File: src/rtl/game_pkg.sv
// rtl/game_pkg.sv - shared game state encodings for the game flow and draw stages
package game_pkg;

    typedef enum logic [2:0] {
        ST_IDLE      = 3'b000,
        ST_COUNTDOWN = 3'b001,
        ST_PLAY      = 3'b010,
        ST_PAUSE     = 3'b011,
        ST_OVER      = 3'b100
    } game_state_e;

    localparam logic [2:0] GAME_OVER_STATE = 3'b100;

endpackage

File: src/rtl/edge_det.sv
// rtl/edge_det.sv - registered 1-bit rising-edge detector, one cycle of latency
module edge_det (
    input  logic clk,
    input  logic rst,
    input  logic d,
    output logic rise
);

    logic d_q;
    logic rise_d;
    logic rise_q;

    always_comb begin
        rise_d = d & ~d_q;
    end

    always_ff @(posedge clk or negedge rst) begin
        if (!rst) begin
            d_q    <= 1'b0;
            rise_q <= 1'b0;
        end else begin
            d_q    <= d;
            rise_q <= rise_d;
        end
    end

    assign rise = rise_q;

endmodule

File: src/rtl/game_state_ctrl.sv
// rtl/game_state_ctrl.sv - game flow FSM with frame counting, countdown and game-over hold
// Optional blinking game-over overlay enabled by defining GAME_OVER_BLINK_EN.
module game_state_ctrl
    import game_pkg::*;
#(
    parameter int COUNTDOWN_FRAMES = 180,
    parameter int OVER_HOLD_FRAMES = 120,
    parameter int BLINK_FRAMES     = 30,
    parameter int CNT_W            = 8
) (
    input  logic       clk,
    input  logic       rst,
    input  logic       vsync,
    input  logic       start_btn,
    input  logic       pause_btn,
    input  logic       hit,
    output logic [2:0] game_state,
    output logic       frame_tick,
    output logic [1:0] countdown_val,
    output logic       over_visible
);

    localparam int CNT_MAX = (2 ** CNT_W) - 1;

    if (COUNTDOWN_FRAMES < 1 || COUNTDOWN_FRAMES > CNT_MAX) begin : g_bad_countdown
        $error("COUNTDOWN_FRAMES does not fit in CNT_W");
    end
    if (OVER_HOLD_FRAMES < 1 || OVER_HOLD_FRAMES > CNT_MAX) begin : g_bad_over_hold
        $error("OVER_HOLD_FRAMES does not fit in CNT_W");
    end
    if (BLINK_FRAMES < 1 || BLINK_FRAMES > CNT_MAX) begin : g_bad_blink
        $error("BLINK_FRAMES does not fit in CNT_W");
    end

    localparam logic [CNT_W-1:0] CD_LAST   = CNT_W'(COUNTDOWN_FRAMES - 1);
    localparam logic [CNT_W-1:0] OVER_HOLD = CNT_W'(OVER_HOLD_FRAMES);
    // counter*3 < N  <=>  counter < ceil(N/3); likewise for 2N
    localparam logic [CNT_W-1:0] CD_TH3    = CNT_W'((COUNTDOWN_FRAMES + 2) / 3);
    localparam logic [CNT_W-1:0] CD_TH2    = CNT_W'((2 * COUNTDOWN_FRAMES + 2) / 3);

    logic vsync_rise;
    logic start_rise;
    logic pause_rise;
    logic hit_rise;

    edge_det u_vsync_det (.clk(clk), .rst(rst), .d(vsync),     .rise(vsync_rise));
    edge_det u_start_det (.clk(clk), .rst(rst), .d(start_btn), .rise(start_rise));
    edge_det u_pause_det (.clk(clk), .rst(rst), .d(pause_btn), .rise(pause_rise));
    edge_det u_hit_det   (.clk(clk), .rst(rst), .d(hit),       .rise(hit_rise));

    logic [2:0]       state_d, state_q;
    logic [CNT_W-1:0] cnt_d, cnt_q;
    logic [CNT_W-1:0] cnt_inc;
    logic             frame_tick_d, frame_tick_q;
    logic [1:0]       countdown_d, countdown_q;
    logic             over_visible_d, over_visible_q;

    always_comb begin
        cnt_inc      = (cnt_q == {CNT_W{1'b1}}) ? cnt_q : cnt_q + 1'b1;
        frame_tick_d = vsync_rise;
        state_d      = state_q;
        cnt_d        = cnt_q;
        case (state_q)
            ST_IDLE: begin
                cnt_d = '0;
                if (start_rise) state_d = ST_COUNTDOWN;
            end
            ST_COUNTDOWN: begin
                if (frame_tick_q) begin
                    if (cnt_q >= CD_LAST) begin
                        state_d = ST_PLAY;
                        cnt_d   = '0;
                    end else begin
                        cnt_d = cnt_inc;
                    end
                end
            end
            ST_PLAY: begin
                cnt_d = '0;
                if (hit_rise)        state_d = ST_OVER;
                else if (pause_rise) state_d = ST_PAUSE;
            end
            ST_PAUSE: begin
                if (pause_rise) begin
                    state_d = ST_PLAY;
                    cnt_d   = '0;
                end
            end
            ST_OVER: begin
                // start is only honoured once the hold period has fully elapsed
                if (start_rise && cnt_q == OVER_HOLD) begin
                    state_d = ST_IDLE;
                    cnt_d   = '0;
                end else if (frame_tick_q && cnt_q < OVER_HOLD) begin
                    cnt_d = cnt_inc;
                end
            end
            default: begin
                state_d = ST_IDLE;
                cnt_d   = '0;
            end
        endcase

        countdown_d = 2'd0;
        if (state_d == ST_COUNTDOWN) begin
            if (cnt_d < CD_TH3)      countdown_d = 2'd3;
            else if (cnt_d < CD_TH2) countdown_d = 2'd2;
            else                     countdown_d = 2'd1;
        end
    end

`ifdef GAME_OVER_BLINK_EN
    localparam logic [CNT_W-1:0] BLINK_LAST = CNT_W'(BLINK_FRAMES - 1);

    logic [CNT_W-1:0] blink_cnt_d, blink_cnt_q;

    always_comb begin
        blink_cnt_d    = blink_cnt_q;
        over_visible_d = over_visible_q;
        if (state_d != ST_OVER) begin
            blink_cnt_d    = '0;
            over_visible_d = 1'b0;
        end else if (state_q != ST_OVER) begin
            blink_cnt_d    = '0;
            over_visible_d = 1'b1;
        end else if (frame_tick_q) begin
            if (blink_cnt_q >= BLINK_LAST) begin
                blink_cnt_d    = '0;
                over_visible_d = ~over_visible_q;
            end else begin
                blink_cnt_d = blink_cnt_q + 1'b1;
            end
        end
    end

    always_ff @(posedge clk or negedge rst) begin
        if (!rst) blink_cnt_q <= '0;
        else      blink_cnt_q <= blink_cnt_d;
    end
`else
    always_comb begin
        over_visible_d = (state_d == ST_OVER);
    end
`endif

    always_ff @(posedge clk or negedge rst) begin
        if (!rst) begin
            state_q        <= ST_IDLE;
            cnt_q          <= '0;
            frame_tick_q   <= 1'b0;
            countdown_q    <= 2'd0;
            over_visible_q <= 1'b0;
        end else begin
            state_q        <= state_d;
            cnt_q          <= cnt_d;
            frame_tick_q   <= frame_tick_d;
            countdown_q    <= countdown_d;
            over_visible_q <= over_visible_d;
        end
    end

    assign game_state    = state_q;
    assign frame_tick    = frame_tick_q;
    assign countdown_val = countdown_q;
    assign over_visible  = over_visible_q;

endmodule

File: config.mk
export PLATFORM = ihp-sg13g2
export DESIGN_NAME = game_state_ctrl
export DESIGN_NICKNAME = d
export VERILOG_FILES = /design/src/rtl/game_pkg.sv /design/src/rtl/edge_det.sv /design/src/rtl/game_state_ctrl.sv
export SDC_FILE = /design/constraint.sdc
export NUM_CORES = 1
export LEC_CHECK = 0
export BUFFER_PORTS_ARGS = -buffer_cell sg13g2_buf_2
export CAP_MARGIN = 20
export CORE_MARGIN = 35
export CORE_UTILIZATION = 53
export DETAILED_ROUTE_END_ITERATION = 12
export GPL_ROUTABILITY_DRIVEN = 0
export HOLD_SLACK_MARGIN = 0.1
export PLACE_DENSITY = 0.74
export SLEW_MARGIN = 30
export SYNTH_ARGS = -nofsm -noshare
export SYNTH_HDL_FRONTEND = slang
export SYNTH_HIERARCHICAL = 1
export SYNTH_SLANG_ARGS = --single-unit
File: constraint.sdc
create_clock -name clk -period 1.86 [get_ports clk]
set_input_delay 0.186 -clock clk [delete_from_list [all_inputs] [get_ports clk]]
set_output_delay 0.186 -clock clk [all_outputs]
set_load 0.02 [all_outputs]
==> results.cfg, run 1 <==
[final_layout]
final_cell_mix = dfrbpq_1, o21ai_1, buf_2
fillers = 212
stdcell_count = 177
drive_gt1_frac = 0.124
final_common_cell = dfrbpq_1
fin_nets = 183
area_growth_pct = 9.84
antenna_cells = 0
multi_input_area_um2 = 1100
regArea_um2 = 1080

[detailed_routing]
antenna_left = 0
via_per_inst = 6.31
firstDrtPassIters = 4
drt_wl_total_um = 3960
routedWlPerCell_um = 22.4
drc = 0
drt_iter0_drc = 65
via_count = 1116

[place]
pre_cts_slack_ns = 0.295
io_buffers = 12
hpwlAfterDp_um = 3140
dp_cells = 166

[worst_setup_path]
cp-end-kind = register
cp_data_arrival_time_ns = 1.68
cp.required_ns = 1.93
path_max_fanout = 8
timing.rr.end = cnt_q[1]
critPathLaunch = frame_tick
r2r_setup_slack_ns = 0.25
crit_type = register to register
r2r-start = frame_tick
r2r.worst_path.cells = 7
startpoint_type = register

[die]
nWellTaps = 0
die_x_um = 136
initial_core_util = 0.579
die_h_um = 136
die-area_um2 = 18400
io_pins = 13
core_area_um2 = 3950
row_count = 16

[pwr]
seqPwrFrac = 0.738
totalPowerFinal_uw = 926
p_leak_nw = 102
internal_power_uw = 759
p_sw_uw = 167
powerDensity_nw_per_um2 = 369
clkPwrFrac = 0.168
power_switching_share = 0.180
comb_power_share = 0.095
ir_worst_vdd_mv = 3.29

[global_routing]
grt_pass1_wl_um = 6310
grt_max_degree = 9
grt_usage = 0.0304
antenna_found_initial = 0
grt_pass1_vias = 1091
grt_overflow = 0

[status]
status = completed

[clock_tree]
clkTransAtPathRegs_ns = 0.07
cts_root_buf = buf_2
clock-sinks = 22
cts_tree = done
clk_latency_ns = 0.20
htreeDepth = 2
cts_setup_buffers = 0
cts_buffer_depth = 2
numCtsBuffers = 5

[timing]
worst_hold_slack_ns = 0.163
finalCriticalPeriod_ns = 1.61
fmax_mhz = 621
setup_viol = 0
relSlewSlack = 0.868
drv_slew = 0
final.setup.tns_ns = 0
rsz0062_at_grt = no
drv_fanout = 0
period_share = 0.865
hold_viol_final = 0
fin_ws_ns = 0.251
worst_pin_slew_ns = 0.331
finClkSkew_ns = 0.0122

[logic_synthesis]
synth_area_per_cell_um2 = 15.1
synth-warning-count = 7
yosys.area.top_type = dfrbpq_1
syn_inst = 151
ys_types = 28
yosysSeqAreaShare = 0.471
synth_area_um2 = 2290
ys_ff_latch = 22
yosys-top-cells-area = dfrbpq_1, o21ai_1, a21oi_1
synth_top_area_share = 0.471
syn_nets = 157

[job]
maxCapViolCount = 0

[hold_path]
holdCritPathClass = primary input to async pin
-- cells by family after synthesis --
logic type             share of synthesized area
AOI/OAI and AO/OA                          0.189
buffers and inverters                     0.0452
DFF                                        0.471
muxes                                    0.00794
and+or+nand+nor                            0.287
-- timing repair --
item | in CTS | in global routing
hold buffers | 4 | 0
setup endpoints to repair | 0 | 0
hold endpoints to repair | 4 | 0
resized for setup | 0 | 0
-- metrics by stage --
stage | instance area, um^2 | utilization
after CTS | 2510 | 0.636
final | 2510 | 0.636
after global routing | 2510 | 0.636
after global placement | 2390 | 0.605
after detailed placement | 2390 | 0.605
after floorplan | 2290 | -
-- routing by layer --
metal	track usage	routed length, um
Metal5	0	0
Metal2	0.0720	2080
Metal4	0.000745	124
Metal3	0.0510	1750
-- synthesized netlist by cell type --
| library cell | n |
|---|---|
| and2_1 | 7 |
| buf_1 | 2 |
| buf_8 | 1 |
| or4_1 | 1 |
| o21ai_1 | 18 |
| or2_1 | 1 |
| mux2_1 | 1 |
| nor3_1 | 2 |
| dfrbpq_1 | 22 |
| a22oi_1 | 6 |
| a21o_1 | 3 |
| a21oi_1 | 15 |
| and3_1 | 2 |
| nor2_1 | 11 |
| nor2b_1 | 7 |
| buf_4 | 1 |
| nand3_1 | 10 |
| a21oi_2 | 1 |
| nor2b_2 | 4 |
| nand2_1 | 14 |
| or3_1 | 1 |
| nand4_1 | 2 |
| a221oi_1 | 1 |
| and4_1 | 1 |
| nand2b_1 | 7 |
| inv_1 | 6 |
| nand3b_1 | 2 |
| buf_2 | 2 |
-- how the worst max path moves through the flow --
stage,slack [ns],endpoint,cells after the start
6_report,0.25,cnt_q[1],7
5_1_grt,0.08,cnt_q[1],7
4_1_cts,0.28,cnt_q[1],7
3_5_place_dp,0.29,cnt_q[5],6
3_3_place_gp,0.31,cnt_q[5],6
2_1_floorplan,0.46,countdown_val[0],9
-- state kept, by name, summed over array words and instances, names as in the netlist --
| register | cells |
|---|---|
| cnt_q | 8 |
| countdown_val | 2 |
| frame_tick | 1 |
| game_state | 2 |
| over_visible | 1 |
| u_hit_det/d_q | 1 |
| u_hit_det/rise | 1 |
| u_pause_det/d_q | 1 |
| u_pause_det/rise | 1 |
| u_start_det/d_q | 1 |
| u_start_det/rise | 1 |
| u_vsync_det/d_q | 1 |
| u_vsync_det/rise | 1 |
-- power by group through the flow --
| stage | Clock, mW | Combinational [mW] | Sequential (mW) |
|---|---|---|---|
| 6_report | 0.155 | 0.0877 | 0.683 |
| 5_1_grt | 0.180 | 0.0975 | 0.683 |
| 4_1_cts | 0.161 | 0.0872 | 0.683 |
| 3_5_place_dp | 0 | 0.0816 | 0.694 |
| 3_3_place_gp | 0 | 0.0807 | 0.694 |
| 2_1_floorplan | 0 | 0.0496 | 0.694 |
-- critical path: stages (launching register included) --
cell and delay, ns:
dfrbpq_1 0.25, nand2b_1 0.18, or3_1 0.20, o21ai_1 0.29, nand2_1 0.30, nor2_1 0.13
o21ai_1 0.08, o21ai_1 0.05
-- layout make-up --
| class | instances | share of cell area |
|---|---|---|
| multi-input cells | 117 | 0.440 |
| flip-flops and latches | 22 | 0.429 |
| repair buffers | 25 | 0.0954 |
| clock buffers | 5 | 0.0181 |
| inverters | 6 | 0.0130 |
| clock inverters | 2 | 0.00434 |
Power figures use the tool's default switching activity.
==> run 2: changes to the inputs <==
--- a/config.mk
+++ b/config.mk
@@ -13,6 +13,7 @@
 export GPL_ROUTABILITY_DRIVEN = 0
 export HOLD_SLACK_MARGIN = 0.1
 export PLACE_DENSITY = 0.74
+export SETUP_SLACK_MARGIN = 0.3
 export SLEW_MARGIN = 30
 export SYNTH_ARGS = -nofsm -noshare
 export SYNTH_HDL_FRONTEND = slang
==> run 2 against run 1 <==
Wire length grew 4.6%. Power grew 0.19%. First-iteration DRC count shrank 18%. Clock skew shrank 0.0023 ns. Die area is the same. Hold slack lost 0.00095 ns. Sequential power is essentially flat. Core utilization grew 1.2 points. Highest routed layer is now Metal5.
==> results.cfg, run 2 (same netlist as run 1, synthesis figures left out) <==
[final_layout]
antenna_cells = 0
regArea_um2 = 1080
area_growth_pct = 12.0
final_common_cell = dfrbpq_1
multi_input_area_um2 = 1120
design_area_um2 = 2560
post-route-util = 0.648
largest_register = cnt_q
fin_nets = 187
final_cell_mix = dfrbpq_1, buf_2, o21ai_1
fillers = 211
largest_reg_flops = 8
drive_gt1_frac = 0.155

[timing]
final.setup.tns_ns = 0
drv_fanout = 0
rsz0062_at_grt = no
finalCriticalPeriod_ns = 1.51
drv_slew = 0
hold_viol_final = 0
fin_ws_ns = 0.349
worst_pin_slew_ns = 0.239
relSlewSlack = 0.905
setup_viol = 0
period_share = 0.813
finClkSkew_ns = 0.00991
fmax_mhz = 662

[worst_setup_path]
timing.rr.end = countdown_val[0]
r2r.worst_path.cells = 9
crit_cells = 9
crit_type = register to register
critPathLaunch = cnt_q[5]
cpPeakStageDelay_ns = 0.25
worstSetupEndpoint = countdown_val[0]
cp_data_arrival_time_ns = 1.59
crit_top_cell = nand4_1
cp_slowest_cell = dfrbpq_1
path_delay_family = compound AO/OA/AOI/OAI gates
path_max_fanout = 8
path_cells = nand4_1, buf_1, nand4_1, buf_2, a21oi_1, o21ai_1, a22oi_1, mux2_1, a21oi_2
startpoint_type = register
crit_buf_inv = 2
cp.required_ns = 1.94
cp-end-kind = register
r2r_setup_slack_ns = 0.35
r2r-start = cnt_q[5]

[clock_tree]
cts_tree = done
clkTransAtPathRegs_ns = 0.07
numCtsBuffers = 5
cts_buffer_depth = 2
clk_latency_ns = 0.20
clock-sinks = 22
cts_root_buf = buf_2
htreeDepth = 2

[pwr]
ir_worst_vdd_mv = 3.52
p_sw_uw = 167
seqPwrFrac = 0.737
power_switching_share = 0.180
clkPwrFrac = 0.167
internal_power_uw = 760
p_leak_nw = 98.8
comb_power_share = 0.096
powerDensity_nw_per_um2 = 362

[die]
die_h_um = 136
nWellTaps = 0
initial_core_util = 0.579
row_count = 16
die_x_um = 136
die-area_um2 = 18400
core_area_um2 = 3950
io_pins = 13

[global_routing]
grt_usage = 0.0310
grt_overflow = 0
grt_max_degree = 9
antenna_found_initial = 0
grt_pass1_vias = 1096
grt_pass1_wl_um = 6440

[place]
hpwlAfterDp_um = 3140
io_buffers = 12
pre_cts_slack_ns = 0.295
postPlaceCellArea_um2 = 2390

[detailed_routing]
routedWlPerCell_um = 22.9
drc = 0
antenna_left = 0
via_per_inst = 6.52
via_count = 1180
firstDrtPassIters = 5
drt_iter0_drc = 53
drt_wl_total_um = 4150

[job]
maxCapViolCount = 0

[hold_path]
holdCritPathClass = primary input to async pin

[status]
status = completed
## run 2: worst min-delay path by stage
stage                      endpoint
floorplan                frame_tick
global placement         frame_tick
detailed placement       frame_tick
CTS                   u_hit_det/d_q
global route          u_hit_det/d_q
finish              u_pause_det/d_q
## run 2: timing repair
item	in CTS	in global routing
hold buffers	4	0
gates resized for setup	0	4
endpoints found under the hold margin	4	0
endpoints found under the setup margin	4	5
setup buffers	1	3
pin swaps	1	2
## run 2: per-layer routing
metal	GRT usage	wire length (um)
Metal2	0.0745	2120
Metal3	0.0512	1800
Metal4	0.000745	221
Metal5	0	3
## run 2: power groups by stage
stage / clock network (mW) / registers [mW] / logic, mW
CTS: 0.161 / 0.683 / 0.0872
global route: 0.180 / 0.684 / 0.0988
floorplan: 0 / 0.694 / 0.0496
finish: 0.155 / 0.684 / 0.0888
detailed placement: 0 / 0.694 / 0.0816
global placement: 0 / 0.694 / 0.0807
## run 2: worst reg2reg max path, stage delays in order (launching register included)
cell and delay, ns:
dfrbpq_1 0.25, nand4_1 0.11, buf_1 0.10, nand4_1 0.21
buf_2 0.15, a21oi_1 0.10, o21ai_1 0.08, a22oi_1 0.12
mux2_1 0.20, a21oi_2 0.07
## run 2: layout make-up
type | count | share of cell area
clock inverter | 2 | 0.00425
sequential | 22 | 0.422
clock buffer | 5 | 0.0177
inverter | 6 | 0.0128
timing repair buffer | 29 | 0.106
multi-input combinational | 117 | 0.437
## run 2: metrics by stage
stage / hold slack (ns) / total power [mW] / instances
6_report: 0.163 / 0.927 / 181
5_1_grt: 0.134 / 0.963 / 181
4_1_cts: 0.150 / 0.930 / 178
3_5_place_dp: 0.198 / 0.776 / 166
3_3_place_gp: 0.193 / 0.774 / 166
2_1_floorplan: 0.184 / 0.743 / 151
==> run 3: changes to the inputs <==
--- a/config.mk
+++ b/config.mk
@@ -8,11 +8,11 @@
 export BUFFER_PORTS_ARGS = -buffer_cell sg13g2_buf_2
 export CAP_MARGIN = 20
 export CORE_MARGIN = 35
-export CORE_UTILIZATION = 53
+export CORE_UTILIZATION = 52
 export DETAILED_ROUTE_END_ITERATION = 12
 export GPL_ROUTABILITY_DRIVEN = 0
 export HOLD_SLACK_MARGIN = 0.1
-export PLACE_DENSITY = 0.74
+export PLACE_DENSITY = 0.76
 export SETUP_SLACK_MARGIN = 0.3
 export SLEW_MARGIN = 30
 export SYNTH_ARGS = -nofsm -noshare
==> constraint.sdc (replaced) <==
create_clock -name clk -period 1.35 [get_ports clk]
set_input_delay 0.135 -clock clk [delete_from_list [all_inputs] [get_ports clk]]
set_output_delay 0.135 -clock clk [all_outputs]
set_load 0.02 [all_outputs]
==> run 3 against run 2 <==
The flow now finishes with violations (setup timing). Combinational power grew 77%. Largest power group unchanged. Setup slack lost 0.36 ns. Wire length grew 23%. Critical endpoint unchanged.
==> results.cfg, run 3 (same netlist as run 1, synthesis figures left out) <==
[status]
status = finished, violations left
violations = setup timing

[global_routing]
grt_max_degree = 9
grt_usage = 0.0365
grt_pass1_vias = 1295
antenna_found_initial = 0
grt_pass1_wl_um = 7720
grt_overflow = 0

[final_layout]
largest_reg_flops = 8
stdcell_count = 213
drive_gt1_frac = 0.286
fin_nets = 219
antenna_cells = 0
post-route-util = 0.729
final_common_cell = buf_1
final_cell_mix = buf_1, buf_2, o21ai_1
area_growth_pct = 27.7
largest_register = cnt_q

[clock_tree]
cts_root_buf = buf_2
clkTransAtPathRegs_ns = 0.07
clk_latency_ns = 0.19
htreeDepth = 2
cts_tree = done
cts_buffer_depth = 2
numCtsBuffers = 5
clock-sinks = 22

[die]
initial_core_util = 0.571
die_h_um = 136
io_pins = 13
core_area_um2 = 4010
die-area_um2 = 18600
die_x_um = 136
row_count = 16
nWellTaps = 0

[detailed_routing]
drt_wl_total_um = 5100
metal4_length_um = 331
drc = 0
drt_iter0_drc = 119
drt-metal2-wl_um = 2660
antenna_left = 0
firstDrtPassIters = 4
via_per_inst = 6.26
routedWlPerCell_um = 23.9
via_count = 1334
wl_metal3_um = 2110

[timing]
drv_fanout = 0
fin_ws_ns = -0.0130
rsz0062_at_grt = yes
finalCriticalPeriod_ns = 1.36
setup_viol = 1
period_share = 1.01
worst_pin_slew_ns = 0.233
fmax_mhz = 734
relSlewSlack = 0.907
finClkSkew_ns = 0.00289
hold_viol_final = 0
drv_slew = 0

[place]
io_buffers = 12
dp_cells = 180
hpwlAfterDp_um = 3670

[worst_setup_path]
cp-end-kind = register
cp_data_arrival_time_ns = 1.44
r2r.worst_path.cells = 9
startpoint_type = register
r2r-start = cnt_q[3]
path_max_fanout = 3
cp.required_ns = 1.42
r2r_setup_slack_ns = -0.01
crit_type = register to register
timing.rr.end = countdown_val[0]

[pwr]
ir_worst_vdd_mv = 5.18
powerDensity_nw_per_um2 = 451
p_leak_nw = 86.9

[hold_path]
holdCritPathClass = primary input to async pin

[job]
maxCapViolCount = 0
run 3: per-layer routing:
layer / track usage / part of all wire / vias to the layer above
Metal4: 0.00321 / 0.065 / 0
Metal1: - / - / 667
Metal3: 0.0565 / 0.41 / 60
Metal2: 0.0902 / 0.52 / 607
Metal5: 0 / 0 / -
run 3: repair_timing:
action,CTS,global route
resized for setup,21,15
hold buffers,4,0
pin swaps,10,14
setup buffers,10,12
endpoints found under the hold margin,8,0
endpoints found under the setup margin,11,12
run 3: cell type report:
cell class	instances	area, um^2
clock buffers	5	45.4
clock inverters	2	10.9
fillers	186	1090
inverters	6	32.7
multi-input cells	117	1170
flip-flops and latches	22	1100
repair buffers	61	562
run 3: power breakdown:
part           total [mW]  switching, mW  internal, mW
combinational       0.157         0.0863        0.0705
clock               0.214          0.135        0.0785
sequential          0.946         0.0269         0.919
total                1.32          0.248          1.07
run 3: worst max-delay path by stage:
| stage | end | depth (start not counted) | start |
|---|---|---|---|
| finish | countdown_val[0] | 9 | cnt_q[3] |
| global route | countdown_val[0] | 9 | cnt_q[4] |
| CTS | countdown_val[0] | 8 | game_state[1] |
| detailed placement | cnt_q[1] | 8 | over_visible |
| global placement | countdown_val[0] | 7 | game_state[0] |
| floorplan | countdown_val[0] | 9 | game_state[1] |
run 3: stage by stage:
stage          worst slack, ns  power (mW)  TNS (ns)  hold slack (ns)  area (um^2)
2_1_floorplan           0.0328        1.02         0            0.167         2300
3_3_place_gp            0.0177        1.08         0            0.184         2500
3_5_place_dp            0.0214        1.08         0            0.184         2500
4_1_cts                 0.0728        1.30         0            0.165         2760
5_1_grt                -0.0813        1.37    -0.131            0.147         2920
6_report               -0.0130        1.32   -0.0130            0.175         2920
run 3: worst max-delay path, stage by stage (launching register included):
cell and delay (ns):
dfrbpq_2 0.21, nand4_1 0.16, buf_2 0.13, buf_8 0.08
nor2_2 0.08, a221oi_1 0.10, nand3b_1 0.17, and2_2 0.14
mux2_1 0.13, a21oi_2 0.05
